The PDK used here is IHP SG13G2 with a modified .lib file: the timing, capacitance and power values were changed, while the .lef, .gds and wire RC files are unchanged. All results below are for the modified .lib, and differ from what the original PDK gives.

### src/rtl/regfile_scrub_if.sv
// Register-file access bundle: read ports, write port, debug slice and scrub status.
// The control side uses the master modport; the register file uses slave.
interface regfile_scrub_if #(
  parameter int DATA_W = 32,
  parameter int ADDR_W = 5,
  parameter int NUM_RD = 2,
  parameter int DBG_W  = 16
);
  localparam int NSLICE = DATA_W / DBG_W;
  localparam int SEL_W  = (NSLICE > 1) ? $clog2(NSLICE) : 1;

  logic [NUM_RD*ADDR_W-1:0] rd_addr;
  logic [NUM_RD*DATA_W-1:0] rd_data;
  logic [ADDR_W-1:0]        wr_addr;
  logic [DATA_W-1:0]        wr_data;
  logic                     reg_we;
  logic [ADDR_W-1:0]        dbg_addr;
  logic [SEL_W-1:0]         dbg_sel;
  logic [DBG_W-1:0]         dbg_data;
  logic                     busy;

  modport master (
    output rd_addr, wr_addr, wr_data, reg_we, dbg_addr, dbg_sel,
    input  rd_data, dbg_data, busy
  );

  modport slave (
    input  rd_addr, wr_addr, wr_data, reg_we, dbg_addr, dbg_sel,
    output rd_data, dbg_data, busy
  );
endinterface

### src/rtl/regfile_scrub.sv
// Multi-port register file with optional write-through bypass, a debug slice port
// and a reset-triggered scrub that zeroes one register per cycle while busy is high.
module regfile_scrub #(
  parameter int DATA_W   = 32,
  parameter int NUM_REGS = 16,
  parameter int ADDR_W   = 5,
  parameter int NUM_RD   = 2,
  parameter int DBG_W    = 16,
  parameter int BYPASS   = 1
) (
  input  logic            clk,
  input  logic            rst,
  regfile_scrub_if.slave  rf
);
  localparam int NSLICE = DATA_W / DBG_W;
  localparam int SEL_W  = (NSLICE > 1) ? $clog2(NSLICE) : 1;
  localparam int PW     = ADDR_W + 1;
  localparam logic [PW-1:0] NUM_REGS_C = PW'(NUM_REGS);
  localparam logic [PW-1:0] LAST_C     = PW'(NUM_REGS - 1);

  logic [DATA_W-1:0]        regs_r [NUM_REGS];
  logic [PW-1:0]            clr_ptr_r;
  logic                     busy_r;
  logic                     wr_ok_s;
  logic [NUM_RD*DATA_W-1:0] rd_data_s;
  logic [DATA_W-1:0]        dbg_word_s;
  logic [DBG_W-1:0]         dbg_data_s;

  // Register 0 and out-of-range addresses never match, so they read as zero.
  function automatic logic [DATA_W-1:0] stored_word(input logic [ADDR_W-1:0] addr);
    logic [DATA_W-1:0] word;
    word = '0;
    for (int r = 1; r < NUM_REGS; r++) begin
      word = (addr == ADDR_W'(r)) ? regs_r[r] : word;
    end
    return word;
  endfunction

  assign wr_ok_s = rf.reg_we && !busy_r && !rst && (rf.wr_addr != '0) &&
                   ({1'b0, rf.wr_addr} < NUM_REGS_C);

  // Scrub control and register array update.
  always_ff @(posedge clk) begin
    if (rst) begin
      busy_r    <= 1'b1;
      clr_ptr_r <= '0;
    end else if (busy_r) begin
      for (int i = 0; i < NUM_REGS; i++) begin
        if (clr_ptr_r == PW'(i)) begin
          regs_r[i] <= '0;
        end
      end
      clr_ptr_r <= clr_ptr_r + PW'(1);
      if (clr_ptr_r == LAST_C) begin
        busy_r <= 1'b0;
      end
    end else begin
      for (int i = 0; i < NUM_REGS; i++) begin
        if (wr_ok_s && ({1'b0, rf.wr_addr} == PW'(i))) begin
          regs_r[i] <= rf.wr_data;
        end
      end
    end
  end

  // Read ports; wr_ok_s already excludes register 0 and out-of-range targets.
  always_comb begin
    rd_data_s = '0;
    for (int p = 0; p < NUM_RD; p++) begin
      if (busy_r) begin
        rd_data_s[p*DATA_W +: DATA_W] = '0;
      end else if ((BYPASS != 0) && wr_ok_s && (rf.rd_addr[p*ADDR_W +: ADDR_W] == rf.wr_addr)) begin
        rd_data_s[p*DATA_W +: DATA_W] = rf.wr_data;
      end else begin
        rd_data_s[p*DATA_W +: DATA_W] = stored_word(rf.rd_addr[p*ADDR_W +: ADDR_W]);
      end
    end
  end

  // Debug slice; selects beyond the last slice fall through to zero.
  always_comb begin
    dbg_word_s = '0;
    dbg_data_s = '0;
    if (busy_r) begin
      dbg_word_s = '0;
    end else begin
      dbg_word_s = stored_word(rf.dbg_addr);
    end
    for (int s = 0; s < NSLICE; s++) begin
      dbg_data_s = (rf.dbg_sel == SEL_W'(s)) ? dbg_word_s[s*DBG_W +: DBG_W] : dbg_data_s;
    end
  end

  assign rf.rd_data  = rd_data_s;
  assign rf.dbg_data = dbg_data_s;
  assign rf.busy     = busy_r;
endmodule

### src/flat_wrapper.sv
// flat-port wrapper written by rule: the top's interface ports become plain ports
module regfile_scrub_flat 
#(
  parameter int DATA_W   = 32,
  parameter int NUM_REGS = 16,
  parameter int ADDR_W   = 5,
  parameter int NUM_RD   = 2,
  parameter int DBG_W    = 16,
  parameter int BYPASS   = 1
)
  (clk, rst, rf_rd_addr, rf_wr_addr, rf_wr_data, rf_reg_we, rf_dbg_addr, rf_dbg_sel, rf_rd_data, rf_dbg_data, rf_busy);
  regfile_scrub_if #(.DATA_W(DATA_W), .ADDR_W(ADDR_W), .NUM_RD(NUM_RD), .DBG_W(DBG_W)) rf_i ();
  input  logic clk;
  input  logic rst;
  input wire logic [$bits(rf_i.rd_addr)-1:0] rf_rd_addr;
  input wire logic [$bits(rf_i.wr_addr)-1:0] rf_wr_addr;
  input wire logic [$bits(rf_i.wr_data)-1:0] rf_wr_data;
  input wire logic [$bits(rf_i.reg_we)-1:0] rf_reg_we;
  input wire logic [$bits(rf_i.dbg_addr)-1:0] rf_dbg_addr;
  input wire logic [$bits(rf_i.dbg_sel)-1:0] rf_dbg_sel;
  output wire logic [$bits(rf_i.rd_data)-1:0] rf_rd_data;
  output wire logic [$bits(rf_i.dbg_data)-1:0] rf_dbg_data;
  output wire logic [$bits(rf_i.busy)-1:0] rf_busy;
  assign rf_i.rd_addr = rf_rd_addr;
  assign rf_i.wr_addr = rf_wr_addr;
  assign rf_i.wr_data = rf_wr_data;
  assign rf_i.reg_we = rf_reg_we;
  assign rf_i.dbg_addr = rf_dbg_addr;
  assign rf_i.dbg_sel = rf_dbg_sel;
  assign rf_rd_data = rf_i.rd_data;
  assign rf_dbg_data = rf_i.dbg_data;
  assign rf_busy = rf_i.busy;
  regfile_scrub #(.DATA_W(DATA_W), .NUM_REGS(NUM_REGS), .ADDR_W(ADDR_W), .NUM_RD(NUM_RD), .DBG_W(DBG_W), .BYPASS(BYPASS)) u_core (.clk(clk), .rst(rst), .rf(rf_i));
endmodule
### config.mk
export PLATFORM = ihp-sg13g2
export DESIGN_NAME = regfile_scrub_flat
export DESIGN_NICKNAME = d
export VERILOG_FILES = /design/src/rtl/regfile_scrub_if.sv /design/src/rtl/regfile_scrub.sv /design/src/flat_wrapper.sv
export SDC_FILE = /design/constraint.sdc
export NUM_CORES = 1
export LEC_CHECK = 0
export BUFFER_PORTS_ARGS = -buffer_cell sg13g2_buf_2
export CAP_MARGIN = 20
export CORE_MARGIN = 30
export CORE_UTILIZATION = 38
export CTS_CLUSTER_SIZE = 5
export DETAILED_ROUTE_END_ITERATION = 10
export LIB_FILES = /design/modified/sg13g2_stdcell_typ_1p20V_25C.lib
export PLACE_DENSITY = 0.63
export SLEW_MARGIN = 20
export SYNTH_ARGS = -nofsm -noshare
export SYNTH_HDL_FRONTEND = slang
export SYNTH_SLANG_ARGS = --single-unit
### constraint.sdc
create_clock -name clk -period 2.1 [get_ports clk]
set_clock_uncertainty 0.1 [all_clocks]
set_input_delay 0 -clock clk [delete_from_list [all_inputs] [get_ports clk]]
set_output_delay 0 -clock clk [all_outputs]
set_load 0.05 [all_outputs]
### ihp-sg13g2_excerpts/config.mk
# From ihp-sg13g2/config.mk (excerpt)
# The design's config.mk overrides what is set with ?=.
export DONT_USE_CELLS += \
sg13g2_lgcp_1 \
sg13g2_sighold \
sg13g2_slgcp_1 \
sg13g2_dfrbp_2
export CORE_MARGIN ?= 17.5
export PLACE_DENSITY ?= 0.65
export MIN_ROUTING_LAYER    ?= Metal2
export MAX_ROUTING_LAYER    ?= Metal5
### ihp-sg13g2_excerpts/tech.lef
# From ihp-sg13g2/lef/sg13g2_tech.lef (excerpt)
LAYER Metal1
  TYPE ROUTING ;
  DIRECTION HORIZONTAL ;
  PITCH 0.42 ;
  WIDTH 0.16 ;
END Metal1
LAYER Metal2
  TYPE ROUTING ;
  DIRECTION VERTICAL ;
  PITCH 0.48 ;
  WIDTH 0.20 ;
END Metal2
LAYER Metal3
  TYPE ROUTING ;
  DIRECTION HORIZONTAL ;
  PITCH 0.42 ;
  WIDTH 0.20 ;
END Metal3
LAYER Metal4
  TYPE ROUTING ;
  DIRECTION VERTICAL ;
  PITCH 0.48 ;
  WIDTH 0.20 ;
END Metal4
LAYER Metal5
  TYPE ROUTING ;
  DIRECTION HORIZONTAL ;
  PITCH 0.42 ;
  WIDTH 0.20 ;
END Metal5
# From ihp-sg13g2/lef/sg13g2_stdcell.lef (excerpt)
SITE CoreSite
  CLASS CORE ;
  SIZE 0.48 BY 3.78 ;
END CoreSite
### ihp-sg13g2_excerpts/setRC.tcl
# From ihp-sg13g2/setRC.tcl (excerpt)
# kohm/um and pF/um, for estimates until the routed wires are extracted.
set_layer_rc -layer Metal2 -resistance 2.53519E-03 -capacitance 1.69121E-04
set_layer_rc -layer Metal3 -resistance 1.54329E-03 -capacitance 1.82832E-04
set_layer_rc -layer Metal4 -resistance 6.31424E-04 -capacitance 1.66454E-04
set_layer_rc -layer Metal5 -resistance 6.84051E-04 -capacitance 8.57431E-05
set_wire_rc -signal -resistance 2.07259E-03 -capacitance 1.73072E-04
set_wire_rc -clock -resistance 2.48603E-03 -capacitance 1.44812E-04
### ihp-sg13g2_excerpts/modified/cells.lib
/* modified .lib: these are not the original PDK's values */
/* An excerpt, not the whole library; the values are the modified ones that the flow read. Cells:
   for some kinds of gate, the type with the most total area after synthesis of the first run. It
   also covers part of the worst setup path after synthesis of the first run. Delay tables are given
   for some arcs of that path, cut to the rows and columns near its slews and loads. Where several
   tables fit an arc's edges, the slowest sets its delay; tables that set no delay on this path are
   left out. Further tables are examples, with their first few index points only. Everything else is
   left out. */
/* /design/modified/sg13g2_stdcell_typ_1p20V_25C.lib (modified) */
library (sg13g2_stdcell_typ_1p20V_25C) {
  delay_model : table_lookup;
  capacitive_load_unit (1,pf);
  leakage_power_unit : "1pW";
  time_unit : "1ns";
  voltage_unit : "1V";
  input_threshold_pct_fall : 50;
  input_threshold_pct_rise : 50;
  nom_voltage : 1.2;
  output_threshold_pct_fall : 50;
  output_threshold_pct_rise : 50;
  slew_lower_threshold_pct_fall : 20;
  slew_lower_threshold_pct_rise : 20;
  slew_upper_threshold_pct_fall : 80;
  slew_upper_threshold_pct_rise : 80;
  power_lut_template (POWER_7x7ds1) {
    variable_1 : input_transition_time;
    variable_2 : total_output_net_capacitance;
  }
  lu_table_template (TIMING_DELAY_7x7ds1) {
    variable_1 : input_net_transition;
    variable_2 : total_output_net_capacitance;
  }
  power_lut_template (passive_POWER_7x1ds1) {
    variable_1 : input_transition_time;
  }
  cell (sg13g2_a221oi_1) {
    area : 14.5152;
    pin (Y) {
      direction : "output";
      function : "!((A1*A2)+(B1*B2)+C1)";
      timing () {
        related_pin : "B2";
        timing_sense : negative_unate;
        timing_type : combinational;
        when : "(A1 * !A2 * B1 * !C1)";
        cell_rise (TIMING_DELAY_7x7ds1) {
          index_1 ("0.0186, 0.0966");
          index_2 ("0.0234, 0.039, 0.0648");
          values ( \
            "0.380556, 0.55075, 0.831781", \
            "0.418612, 0.589218, 0.870988" \
          );
        }
      }
    }
    pin (A1) {
      direction : "input";
      capacitance : 0.00308521;
      rise_capacitance : 0.0030589;
      fall_capacitance : 0.00311152;
    }
    pin (A2) {
      direction : "input";
      capacitance : 0.00312257;
      rise_capacitance : 0.00317279;
      fall_capacitance : 0.00307236;
    }
    pin (B1) {
      direction : "input";
      capacitance : 0.00304151;
      rise_capacitance : 0.00303286;
      fall_capacitance : 0.00305016;
    }
    pin (B2) {
      direction : "input";
      capacitance : 0.00314141;
      rise_capacitance : 0.00320866;
      fall_capacitance : 0.00307418;
    }
    pin (C1) {
      direction : "input";
      capacitance : 0.00297014;
      rise_capacitance : 0.0030507;
      fall_capacitance : 0.00288957;
    }
  }
  cell (sg13g2_a22oi_1) {
    area : 10.8486;
    cell_leakage_power : 129.144;
    pin (Y) {
      direction : "output";
      function : "!((A1*A2)+(B1*B2))";
      internal_power () {
        related_pin : "B2";
        rise_power (POWER_7x7ds1) {
          index_1 ("0.0186, 0.0966, 0.174");
          index_2 ("0.001, 0.0234");
          values ( \
            "0.00245076, 0.00268218", \
            "0.00219997, 0.00246803", \
            "0.0022496, 0.00244965" \
          );
        }
      }
    }
    pin (A1) {
      direction : "input";
      capacitance : 0.00322775;
      rise_capacitance : 0.00320379;
      fall_capacitance : 0.00325172;
    }
    pin (A2) {
      direction : "input";
      capacitance : 0.00321952;
      rise_capacitance : 0.00327294;
      fall_capacitance : 0.0031661;
    }
    pin (B1) {
      direction : "input";
      capacitance : 0.00315938;
      rise_capacitance : 0.00330205;
      fall_capacitance : 0.00301673;
    }
    pin (B2) {
      direction : "input";
      capacitance : 0.00313601;
      rise_capacitance : 0.00320194;
      fall_capacitance : 0.00307008;
    }
  }
  cell (sg13g2_and4_1) {
    area : 14.5152;
    cell_leakage_power : 95.7027;
    pin (X) {
      direction : "output";
      function : "(A*B*C*D)";
      timing () {
        related_pin : "A";
        timing_sense : positive_unate;
        timing_type : combinational;
        cell_fall (TIMING_DELAY_7x7ds1) {
          index_1 ("0.0186, 0.0966, 0.174");
          index_2 ("0.001, 0.0234, 0.039");
          values ( \
            "0.0718062, 0.136203, 0.175569", \
            "0.112191, 0.178055, 0.217596", \
            "0.137883, 0.205877, 0.245663" \
          );
        }
      }
    }
    pin (A) {
      direction : "input";
      capacitance : 0.00341247;
      rise_capacitance : 0.00339322;
      fall_capacitance : 0.00343172;
    }
    pin (B) {
      direction : "input";
      capacitance : 0.00359394;
      rise_capacitance : 0.00364357;
      fall_capacitance : 0.00354429;
    }
    pin (C) {
      direction : "input";
      capacitance : 0.00358731;
      rise_capacitance : 0.00365036;
      fall_capacitance : 0.00352427;
    }
    pin (D) {
      direction : "input";
      capacitance : 0.00359878;
      rise_capacitance : 0.00367541;
      fall_capacitance : 0.00352212;
    }
  }
  cell (sg13g2_buf_2) {
    area : 9.072;
    cell_leakage_power : 125.266;
    pin (X) {
      direction : "output";
      function : "A";
    }
    pin (A) {
      direction : "input";
      capacitance : 0.00364077;
      rise_capacitance : 0.00370157;
      fall_capacitance : 0.00357997;
    }
  }
  cell (sg13g2_buf_4) {
    area : 14.5152;
    pin (X) {
      direction : "output";
      function : "A";
      timing () {
        related_pin : "A";
        timing_sense : positive_unate;
        timing_type : combinational;
        cell_fall (TIMING_DELAY_7x7ds1) {
          index_1 ("0.0186, 0.0966");
          index_2 ("0.001, 0.0936");
          values ( \
            "0.0680646, 0.138044", \
            "0.108831, 0.17991" \
          );
        }
      }
    }
    pin (A) {
      direction : "input";
      capacitance : 0.00514599;
      rise_capacitance : 0.00536429;
      fall_capacitance : 0.0049277;
    }
  }
  cell (sg13g2_dfrbpq_1) {
    area : 48.9888;
    cell_leakage_power : 331.835;
    pin (Q) {
      direction : "output";
      function : "IQ";
      timing () {
        related_pin : "CLK";
        timing_sense : non_unate;
        timing_type : rising_edge;
        cell_fall (TIMING_DELAY_7x7ds1) {
          index_1 ("0.0186, 0.0966");
          index_2 ("0.039, 0.0648");
          values ( \
            "0.321725, 0.397134", \
            "0.371716, 0.447085" \
          );
        }
      }
    }
    pin (CLK) {
      direction : "input";
      capacitance : 0.00276968;
      rise_capacitance : 0.00296935;
      fall_capacitance : 0.00253673;
      internal_power () {
        rise_power (passive_POWER_7x1ds1) {
          index_1 ("0.0186, 0.0966, 0.174");
          values ( \
            "0.0144713, 0.0139653, 0.0139998" \
          );
        }
      }
    }
    pin (D) {
      direction : "input";
      capacitance : 0.00141962;
      rise_capacitance : 0.00140953;
      fall_capacitance : 0.00142972;
    }
    pin (RESET_B) {
      direction : "input";
      capacitance : 0.00508666;
      rise_capacitance : 0.00509659;
      fall_capacitance : 0.00507838;
    }
    ff (IQ,IQN) {
      clear : "RESET_B'";
      clocked_on : "CLK";
      next_state : "D";
    }
  }
  cell (sg13g2_inv_1) {
    area : 5.4432;
    cell_leakage_power : 64.8933;
    pin (Y) {
      direction : "output";
      function : "!(A)";
      timing () {
        related_pin : "A";
        timing_sense : negative_unate;
        timing_type : combinational;
        cell_rise (TIMING_DELAY_7x7ds1) {
          index_1 ("0.0186, 0.0966, 0.174");
          index_2 ("0.001, 0.0234");
          values ( \
            "0.0275567, 0.113762", \
            "0.0533768, 0.170688", \
            "0.0662755, 0.21578" \
          );
        }
      }
    }
    pin (A) {
      direction : "input";
      capacitance : 0.00412913;
      rise_capacitance : 0.00420365;
      fall_capacitance : 0.00405462;
    }
  }
  cell (sg13g2_mux2_1) {
    area : 18.144;
    cell_leakage_power : 165.047;
    pin (X) {
      direction : "output";
      function : "(!S*A0)+(S*A1)";
      timing () {
        related_pin : "A0";
        timing_sense : positive_unate;
        timing_type : combinational;
        cell_rise (TIMING_DELAY_7x7ds1) {
          index_1 ("0.0186, 0.0966");
          index_2 ("0.001, 0.0234, 0.039");
          values ( \
            "0.0948702, 0.179673, 0.232977", \
            "0.137516, 0.222718, 0.276138" \
          );
        }
      }
    }
    pin (A0) {
      direction : "input";
      capacitance : 0.00400399;
      rise_capacitance : 0.00406513;
      fall_capacitance : 0.00394284;
    }
    pin (A1) {
      direction : "input";
      capacitance : 0.00415384;
      rise_capacitance : 0.00421474;
      fall_capacitance : 0.00409294;
    }
    pin (S) {
      direction : "input";
      capacitance : 0.00727245;
      rise_capacitance : 0.00733909;
      fall_capacitance : 0.0072058;
    }
  }
  cell (sg13g2_nand2_1) {
    area : 7.2576;
    cell_leakage_power : 67.4338;
    pin (Y) {
      direction : "output";
      function : "!(A*B)";
    }
    pin (A) {
      direction : "input";
      capacitance : 0.00349198;
      rise_capacitance : 0.00354244;
      fall_capacitance : 0.00344151;
    }
    pin (B) {
      direction : "input";
      capacitance : 0.00360353;
      rise_capacitance : 0.0037462;
      fall_capacitance : 0.00346084;
    }
  }
  cell (sg13g2_nand3_1) {
    area : 9.072;
    pin (Y) {
      direction : "output";
      function : "!(A*B*C)";
      timing () {
        related_pin : "B";
        timing_sense : negative_unate;
        timing_type : combinational;
        cell_fall (TIMING_DELAY_7x7ds1) {
          index_1 ("0.174, 0.3294");
          index_2 ("0.001, 0.0234");
          values ( \
            "0.115724, 0.305533", \
            "0.14345, 0.370232" \
          );
        }
      }
    }
    pin (A) {
      direction : "input";
      capacitance : 0.00348452;
      rise_capacitance : 0.00352805;
      fall_capacitance : 0.003441;
    }
    pin (B) {
      direction : "input";
      capacitance : 0.00364148;
      rise_capacitance : 0.00376904;
      fall_capacitance : 0.00351392;
    }
    pin (C) {
      direction : "input";
      capacitance : 0.0036048;
      rise_capacitance : 0.0037513;
      fall_capacitance : 0.00345829;
    }
  }
  cell (sg13g2_nor2_1) {
    area : 7.2576;
    cell_leakage_power : 59.7049;
    pin (Y) {
      direction : "output";
      function : "!(A+B)";
    }
    pin (A) {
      direction : "input";
      capacitance : 0.00386166;
      rise_capacitance : 0.00382547;
      fall_capacitance : 0.00389786;
    }
    pin (B) {
      direction : "input";
      capacitance : 0.00370721;
      rise_capacitance : 0.00380082;
      fall_capacitance : 0.00361358;
    }
  }
  cell (sg13g2_nor2_2) {
    area : 10.8864;
    pin (Y) {
      direction : "output";
      function : "!(A+B)";
      timing () {
        related_pin : "A";
        timing_sense : negative_unate;
        timing_type : combinational;
        cell_rise (TIMING_DELAY_7x7ds1) {
          index_1 ("0.0186, 0.0966, 0.174");
          index_2 ("0.0234, 0.039, 0.0648");
          values ( \
            "0.186917, 0.266746, 0.398184", \
            "0.24094, 0.32217, 0.454353", \
            "0.282885, 0.368852, 0.503666" \
          );
        }
      }
    }
    pin (A) {
      direction : "input";
      capacitance : 0.00737022;
      rise_capacitance : 0.00731215;
      fall_capacitance : 0.00742828;
    }
    pin (B) {
      direction : "input";
      capacitance : 0.00711749;
      rise_capacitance : 0.00730392;
      fall_capacitance : 0.00693104;
    }
  }
  cell (sg13g2_o21ai_1) {
    area : 9.072;
    cell_leakage_power : 121.574;
    pin (Y) {
      direction : "output";
      function : "!((A1+A2)*B1)";
      timing () {
        related_pin : "A1";
        timing_sense : negative_unate;
        timing_type : combinational;
        cell_rise (TIMING_DELAY_7x7ds1) {
          index_1 ("0.0186, 0.0966");
          index_2 ("0.001, 0.0234, 0.039");
          values ( \
            "0.121652, 0.407001, 0.602391", \
            "0.173534, 0.465978, 0.661883" \
          );
        }
      }
      internal_power () {
        related_pin : "B1";
        rise_power (POWER_7x7ds1) {
          index_1 ("0.0186, 0.0966, 0.174");
          index_2 ("0.001, 0.0234");
          values ( \
            "0.00243386, 0.00317192", \
            "0.00221345, 0.00283272", \
            "0.00242654, 0.00262483" \
          );
        }
      }
    }
    pin (A1) {
      direction : "input";
      capacitance : 0.00495618;
      rise_capacitance : 0.00509234;
      fall_capacitance : 0.00482001;
    }
    pin (A2) {
      direction : "input";
      capacitance : 0.00491068;
      rise_capacitance : 0.00518548;
      fall_capacitance : 0.00463588;
    }
    pin (B1) {
      direction : "input";
      capacitance : 0.00471816;
      rise_capacitance : 0.00485044;
      fall_capacitance : 0.00458587;
    }
  }
  cell (sg13g2_or2_1) {
    area : 9.072;
    cell_leakage_power : 74.6817;
    pin (X) {
      direction : "output";
      function : "(A+B)";
    }
    pin (A) {
      direction : "input";
      capacitance : 0.0025675;
      rise_capacitance : 0.00255767;
      fall_capacitance : 0.00257732;
    }
    pin (B) {
      direction : "input";
      capacitance : 0.002389;
      rise_capacitance : 0.00244292;
      fall_capacitance : 0.00233508;
    }
  }
  cell (sg13g2_or3_1) {
    area : 12.7008;
    pin (X) {
      direction : "output";
      function : "(A+B+C)";
      timing () {
        related_pin : "B";
        timing_sense : positive_unate;
        timing_type : combinational;
        cell_fall (TIMING_DELAY_7x7ds1) {
          index_1 ("0.0966, 0.174, 0.3294");
          index_2 ("0.001, 0.0234");
          values ( \
            "0.228157, 0.338029", \
            "0.258667, 0.370849", \
            "0.305353, 0.422393" \
          );
        }
      }
    }
    pin (A) {
      direction : "input";
      capacitance : 0.002698;
      rise_capacitance : 0.002709;
      fall_capacitance : 0.00268701;
    }
    pin (B) {
      direction : "input";
      capacitance : 0.00262874;
      rise_capacitance : 0.00266696;
      fall_capacitance : 0.00259052;
    }
    pin (C) {
      direction : "input";
      capacitance : 0.0024992;
      rise_capacitance : 0.00259937;
      fall_capacitance : 0.00239905;
    }
  }
  cell (sg13g2_tiehi) {
    area : 7.2576;
    cell_leakage_power : 54.5821;
    pin (L_HI) {
      direction : "output";
      function : "1";
    }
  }
  cell (sg13g2_xnor2_1) {
    area : 14.5152;
    cell_leakage_power : 186.976;
    pin (Y) {
      direction : "output";
      function : "!(A^B)";
      timing () {
        related_pin : "A";
        timing_sense : non_unate;
        timing_type : combinational;
        cell_rise (TIMING_DELAY_7x7ds1) {
          index_1 ("0.0186, 0.0966");
          index_2 ("0.001, 0.0234, 0.039");
          values ( \
            "0.0533082, 0.182687, 0.27082", \
            "0.080299, 0.214211, 0.302701" \
          );
        }
      }
    }
    pin (A) {
      direction : "input";
      capacitance : 0.00590288;
      rise_capacitance : 0.00593773;
      fall_capacitance : 0.00586803;
    }
    pin (B) {
      direction : "input";
      capacitance : 0.00534273;
      rise_capacitance : 0.00536509;
      fall_capacitance : 0.00532036;
    }
  }
}
# results with the modified .lib
# Cells and area after synthesis of the first run, for the excerpt's cell types
# lib_cell n area_um2
set synth_cells_by_type {}
lappend synth_cells_by_type {dfrbpq_1 487 23857.5}
lappend synth_cells_by_type {a22oi_1 508 5511.1}
lappend synth_cells_by_type {o21ai_1 584 5298.0}
lappend synth_cells_by_type {nand2_1 627 4550.5}
lappend synth_cells_by_type {inv_1 521 2835.9}
lappend synth_cells_by_type {and4_1 146 2119.2}
lappend synth_cells_by_type {buf_2 192 1741.8}
lappend synth_cells_by_type {a221oi_1 114 1654.7}
lappend synth_cells_by_type {mux2_1 60 1088.6}
lappend synth_cells_by_type {buf_4 47 682.2}
lappend synth_cells_by_type {nor2_1 78 566.1}
lappend synth_cells_by_type {nand3_1 46 417.3}
lappend synth_cells_by_type {or2_1 27 244.9}
lappend synth_cells_by_type {nor2_2 21 228.6}
lappend synth_cells_by_type {xnor2_1 9 130.6}
lappend synth_cells_by_type {or3_1 7 88.9}
lappend synth_cells_by_type {tiehi 1 7.3}
lappend synth_cells_by_type {{other types (23)} 554 6738.7}
lappend synth_cells_by_type {total 4029 57762.2}

# Cell delays on the worst setup path before layout of the first run
# OpenSTA, ideal clock, no wires.
dict set report synth_launch {
  path_kind {register to output}
  launch_clk_at_ns 0.0000
}
# lib_cell pins edge_in_out in_slew_ns fanout load_pF cell_delay_ns t_out_ns
set synth_path_arcs {}
lappend synth_path_arcs {dfrbpq_1 CLK->Q rise->fall 0.0000 2 0.0617 0.3762 0.3762}
lappend synth_path_arcs {buf_8 A->X fall->fall 0.2545 4 0.0186 0.1637 0.5399}
lappend synth_path_arcs {nor2_2 A->Y fall->rise 0.0358 7 0.0297 0.2313 0.7712}
lappend synth_path_arcs {nand3_1 B->Y rise->fall 0.2444 3 0.0126 0.2351 1.0063}
lappend synth_path_arcs {or3_1 B->X fall->fall 0.1805 1 0.0049 0.2803 1.2866}
lappend synth_path_arcs {buf_4 A->X fall->fall 0.0616 10 0.0542 0.1311 1.4177}
lappend synth_path_arcs {buf_16 A->X fall->fall 0.0610 10 0.0364 0.0977 1.5154}
lappend synth_path_arcs {and4_1 A->X fall->fall 0.0264 1 0.0031 0.0818 1.5972}
lappend synth_path_arcs {a221oi_1 B2->Y fall->rise 0.0296 1 0.0500 0.6760 2.2732}
dict set report synth_path_end {
  arrival_ns 2.2732
  required_ns 2.0000
  setup_slack_ns -0.2732
}

# results with the modified .lib
==> impl_metrics.toml, run 1 <==
[setup_path]
max_stage_delay_ns = 0.52
cp.depth = 10
worstSetupEndpointType = "output port"
reg2reg_depth = 10
cp_max_fo = 7
r2r_setup_slack_ns = -0.03
crit_required_ns = 2.00
critPathLaunch = "rf_rd_addr[7]"
cp_data_arrival_time_ns = 2.44
path_buf_inv = 5
crit_slowest_cell = "nor3_1"
criticalPathCategory = "in -> out"
r2r_end = "u_core.regs_r[0][232]"
crit_path_start_kind = "primary input"
cp_top_family = "simple AND/OR/NAND/NOR gates"
r2r_start = "u_core.rf.busy"
endpoint = "rf_rd_data[36]"
crit_chain = "buf_2 > or2_1 > nor3_1 > buf_4 > buf_8 > a22oi_1 > and3_1 > a221oi_1 > buf_2 > buf_8"

[power_and_ir_drop]
ir_drop_uv = 14000
power.leakage_nw = 4670
powerDensity_nw_per_um2 = 446
report.power.total_w = 0.0345

[die]
rows = 103
die-height_um = 450
dieArea_um2 = 202000
die_w_um = 450
core_area_um2 = 152000
top_level_ports = 137
start_util = 0.381
tap_cells = 0

[synthesis]
yosys_warnings = 1
syn_area_per_cell_um2 = 14.3
syn_inst = 4029
synth-main-ff-cell = "dfrbpq_1"
synth_seq_cells = 487
yosys.area.top_type = "dfrbpq_1"
synthTopCellsByArea = "dfrbpq_1 (41%), a22oi_1 (9.5%), o21ai_1 (9.2%)"
syn_area_um2 = 57800
yosys.area.top_type_share = 0.413
ys_seq_area_frac = 0.413
synth_cell_types = 40

[global_routing]
grt_pass1_vias = 36300
grt_max_degree = 17
overflow = 0
grt_pass1_wl_um = 337000
grt_usage = 0.155
antenna_found_initial = 0

[clocking]
cts_buffers = 115
cts_max_path_buffers = 3
h-tree-depth = 4
clock-sinks = 487
cts-root-buf = "buf_16"
clock_latency_ns = 0.44
cts_tree = "built"
clkTransAtPathRegs_ns = 0.03

[placed_design]
post-dp-hpwl_um = 200000
port_buffers = 136
gp_congestion = 0.680

[run]
cap_viol_max_count = 0

[route]
dr.pass1.iters = 5
via_per_inst = 7.27
wl_um = 252000
highest_layer = "Metal5"
wl_per_cell_um = 46.9
vias = 39100
wl_metal2_um = 90800
wl_metal4_um = 40000
antenna_left = 0
drtIter0Drc = 5793
dr_wl_metal3_um = 111000
drc_errors = 0

[final_layout]
final_cell_mix = "nand2_1 (620), o21ai_1 (584), a22oi_1 (508), tiehi (487), inv_1 (484)"
multi_input_area_um2 = 26300
drive_gt1_frac = 0.191
nFillCells = 8718
nNetsFinal = 5418
seq_area_um2 = 24000
diodes = 0
final_common_cell = "nand2_1"
synthToLayoutAreaGrowth_pct = 33.9

[timing]
worstMarginPinSlew_ns = 0.894
report.final.slew_viol_count = 0
drv_fanout = 1
tns_ns = -21.18
slew_headroom = 0.644
finalHoldViolations = 0
setup_violations = 93
fin_crit_sh = 1.21
period_minus_slack_ns = 2.54
rsz0062_at_grt = "true"
worst_slack_ns = -0.436
max_freq_mhz = 394

[status]
status = "finished with violations"
violations = "fanout limit, setup timing"

[worst_hold_path]
hp-class = "in -> reg"
Yosys cell counts (41+ instances only):
| master | instances |
|---|---|
| nand2_1 | 627 |
| o21ai_1 | 584 |
| inv_1 | 521 |
| a22oi_1 | 508 |
| dfrbpq_1 | 487 |
| buf_2 | 192 |
| and4_1 | 146 |
| buf_1 | 144 |
| a221oi_1 | 114 |
| nor2_1 | 78 |
| mux2_1 | 60 |
| buf_4 | 47 |
| nand2b_1 | 47 |
| nand3_1 | 46 |
| buf_8 | 44 |
| and3_1 | 41 |
state kept, by name (all words and copies together), names as in the netlist:
name,cells
u_core.regs_r,480
u_core.clr_ptr_r,6
u_core.rf.busy,1
cell type report:
type,count,share of cell area
clock inverter,1,0.0000938
multi-input combinational,2575,0.339
sequential,487,0.310
clock buffer,135,0.0762
timing repair buffer,1173,0.191
inverter,523,0.0383
tie,487,0.0457
report_power, final:
group	switching [W]	total (W)	internal, W
combinational	0.00197	0.00333	0.00135
sequential	0.00131	0.0192	0.0179
clock	0.00437	0.0119	0.00756
layer usage:
metal / vias up / track usage
Metal1: 16600 / -
Metal2: 17500 / 0.319
Metal3: 4246 / 0.259
Metal4: 785 / 0.0370
Metal5: - / 0.0140
how the worst min path moves through the flow:
stage              startpoint                     to  cells past startpoint
5_1_grt         rf_wr_data[4]   u_core.regs_r[1][68]                      4
3_5_place_dp   rf_wr_data[14]   u_core.regs_r[0][78]                      3
4_1_cts         rf_wr_data[5]  u_core.regs_r[0][229]                      4
2_1_floorplan             rst    u_core.clr_ptr_r[0]                      2
3_3_place_gp   rf_wr_data[14]   u_core.regs_r[0][78]                      3
6_report        rf_wr_data[5]  u_core.regs_r[0][229]                      4
tightest hold or removal path, delay by kind of cell:
family / cells / cell delay [ns]
AOI/OAI and AO/OA: 1 / 0.08
buffers and inverters: 2 / 0.51
and+or+nand+nor: 1 / 0.06
through the flow:
step                      utilization  hold slack, ns  instance area (µm²)  std cells  setup slack [ns]
after floorplan                     -           0.149                61300       4515            -0.112
after global placement          0.443           0.152                67100       5097            -0.687
after detailed placement        0.443           0.156                67100       5097            -0.677
after CTS                       0.505          0.0294                76600       5336            -0.564
after global routing            0.511         0.00941                77400       5381            -0.678
final                           0.511           0.168                77400       5381            -0.436
what timing repair did:
item / in CTS / in global routing
hold endpoints to repair: 364 / 20
hold buffers: 33 / 7
pin swaps: 139 / 122
setup endpoints to repair: 221 / 557
setup buffers: 78 / 46
gates resized for setup: 384 / 90
cells by family (layout without fill, tap and decap cells):
group                     after synthesis  in the layout  share of synthesized area
xor gates and xnor gates               16             16                    0.00402
and+or+nand+nor                      1248           1248                      0.198
other                                   1            487                   0.000126
AOI/OAI and AO/OA                    1246           1246                      0.223
muxes                                  65             65                     0.0221
buffers and inverters                 966           1832                      0.140
DFF                                   487            487                      0.413
No activity file was read; power rests on OpenSTA's default activity.
==> run 2, diff against run 1 <==
CTS_BUF_LIST = sg13g2_buf_4 sg13g2_buf_8   (was not set)
SKIP_CTS_REPAIR_TIMING = 1   (was not set)
# results with the modified .lib
==> run 2 against run 1 <==
  * The run still ends with fanout limit, setup timing unresolved
  * Clock power down 40%
  * Via count fell by 0.60%
  * Setup slack lost 0.19 ns
  * Register-to-register slack lost 0.06 ns
  * Fmax decreased by 6.8%
  * Core utilization shrank 2.6 points
  * Count of clock-buffer cells in the layout fell by 6
  * Wire length down 1.3%
  * Critical path type is now reg -> out
  * Critical endpoint is now rf_rd_data[38]
  * Largest power group unchanged
==> impl_metrics.toml, run 2 (synthesized netlist as in run 1, its figures left out) <==
[die]
start_util = 0.381
dieArea_um2 = 202000
top_level_ports = 137
core_area_um2 = 152000
die-height_um = 450
rows = 103
die_w_um = 450
tap_cells = 0

[final_layout]
final_common_cell = "nand2_1"
top_register = "u_core.regs_r"
stdcell_area_um2 = 73500
nNetsFinal = 5370
synthToLayoutAreaGrowth_pct = 27.1
drive_gt1_frac = 0.181
largest_register_ffs = 480
final_util = 0.485
final_cell_mix = "nand2_1 (625), o21ai_1 (584), a22oi_1 (508), inv_1 (500), tiehi (487)"
nFillCells = 9070
diodes = 0

[route]
drtIter0Drc = 5570
vias = 38900
via_per_inst = 7.29
antenna_left = 0
drc_errors = 0
dr.pass1.iters = 6
wl_per_cell_um = 46.7
wl_um = 249000

[global_routing]
grt_max_degree = 17
overflow = 0
grt_pass1_vias = 35800
grt_pass1_wl_um = 331000
antenna_found_initial = 0
grt_usage = 0.153

[setup_path]
criticalPathCategory = "reg -> out"
worstSetupEndpointType = "output port"
cp_top_family = "buffers and inverters"
crit_required_ns = 2.00
crit_slowest_cell = "nor4_1"
cp_max_fo = 3
cp_data_arrival_time_ns = 2.62
cpMostUsedCell = "a221oi_1"
path_buf_inv = 4
crit_chain = "inv_1 > nor4_1 > buf_1 > a221oi_1 > and4_1 > a221oi_1 > buf_2 > buf_4"
max_stage_delay_ns = 0.54
crit_path_start_kind = "flip-flop"

[timing]
rsz0062_at_grt = "true"
finalHoldViolations = 0
setup_violations = 150
worstMarginPinSlew_ns = 0.831
report.final.slew_viol_count = 0
slew_headroom = 0.669
period_minus_slack_ns = 2.72
drv_fanout = 1
max_freq_mhz = 367
fin_crit_sh = 1.30
worst_slack_ns = -0.622

[placed_design]
gp_congestion = 0.680
post-dp-hpwl_um = 200000
placed_area_um2 = 67100
port_buffers = 136

[clocking]
cts_tree = "built"
cts_max_path_buffers = 3
clkTransAtPathRegs_ns = 0.03
cts_buffers = 115
clock_latency_ns = 0.52
cts-root-buf = "buf_8"
h-tree-depth = 4
clock-sinks = 487

[status]
status = "finished with violations"
violations = "fanout limit, setup timing"

[worst_hold_path]
hp-class = "in -> reg"

[power_and_ir_drop]
powerDensity_nw_per_um2 = 402
power.leakage_nw = 4810
ir_drop_uv = 15600

[run]
cap_viol_max_count = 0
run 2: area by class of cell:
| type | instances | area, µm² | share of cell area |
|---|---|---|---|
| clock buffer | 129 | 3040 | 0.0414 |
| clock inverter | 7 | 39.9 | 0.000543 |
| inverter | 523 | 2930 | 0.0399 |
| multi-input combinational | 2575 | 26100 | 0.355 |
| sequential | 487 | 23900 | 0.326 |
| tie | 487 | 3530 | 0.0481 |
| timing repair buffer | 1125 | 13900 | 0.189 |
run 2: where the power goes:
part	total, W	internal (W)	switching, W
registers	0.0192	0.0179	0.00130
logic	0.00323	0.00131	0.00192
clock network	0.00712	0.00381	0.00331
run 2: routing by layer:
layer / up-vias / GRT usage / wire length [µm]
Metal4: 784 / 0.0322 / 37200
Metal1: 16500 / - / -
Metal3: 4078 / 0.258 / 111000
Metal5: - / 0.0140 / 10100
Metal2: 17500 / 0.314 / 90500
run 2: path summary, 6_finish.rpt:
kind	from	end	slack, ns	cells past startpoint
worst min register to register	u_core.regs_r[0][114]	u_core.regs_r[0][114]	0.38	2
worst max register to register	u_core.rf.busy	u_core.regs_r[0][250]	-0.09	10
worst max-delay path	u_core.regs_r[0][134]	rf_rd_data[38]	-0.62	8
worst min-delay path	rf_wr_data[14]	u_core.regs_r[0][78]	0.08	4
run 2: metrics by stage:
step	worst slack [ns]	setup TNS, ns	hold WS, ns	total power [W]	std cells
after global routing	-0.806	-87.46	0.0141	0.0301	5333
after global placement	-0.687	-32.26	0.152	0.0221	5097
after detailed placement	-0.677	-35.13	0.156	0.0221	5097
final	-0.622	-32.88	0.0756	0.0295	5333
after floorplan	-0.112	-2.01	0.149	0.0207	4515
after CTS	-0.851	-50.98	-0.414	0.0290	5233
run 2: worst min-delay path, cell delays in order:
cell and delay (ns):
dlygate4sd3_1 0.40, buf_2 0.10, nand2_1 0.05, o21ai_1 0.07
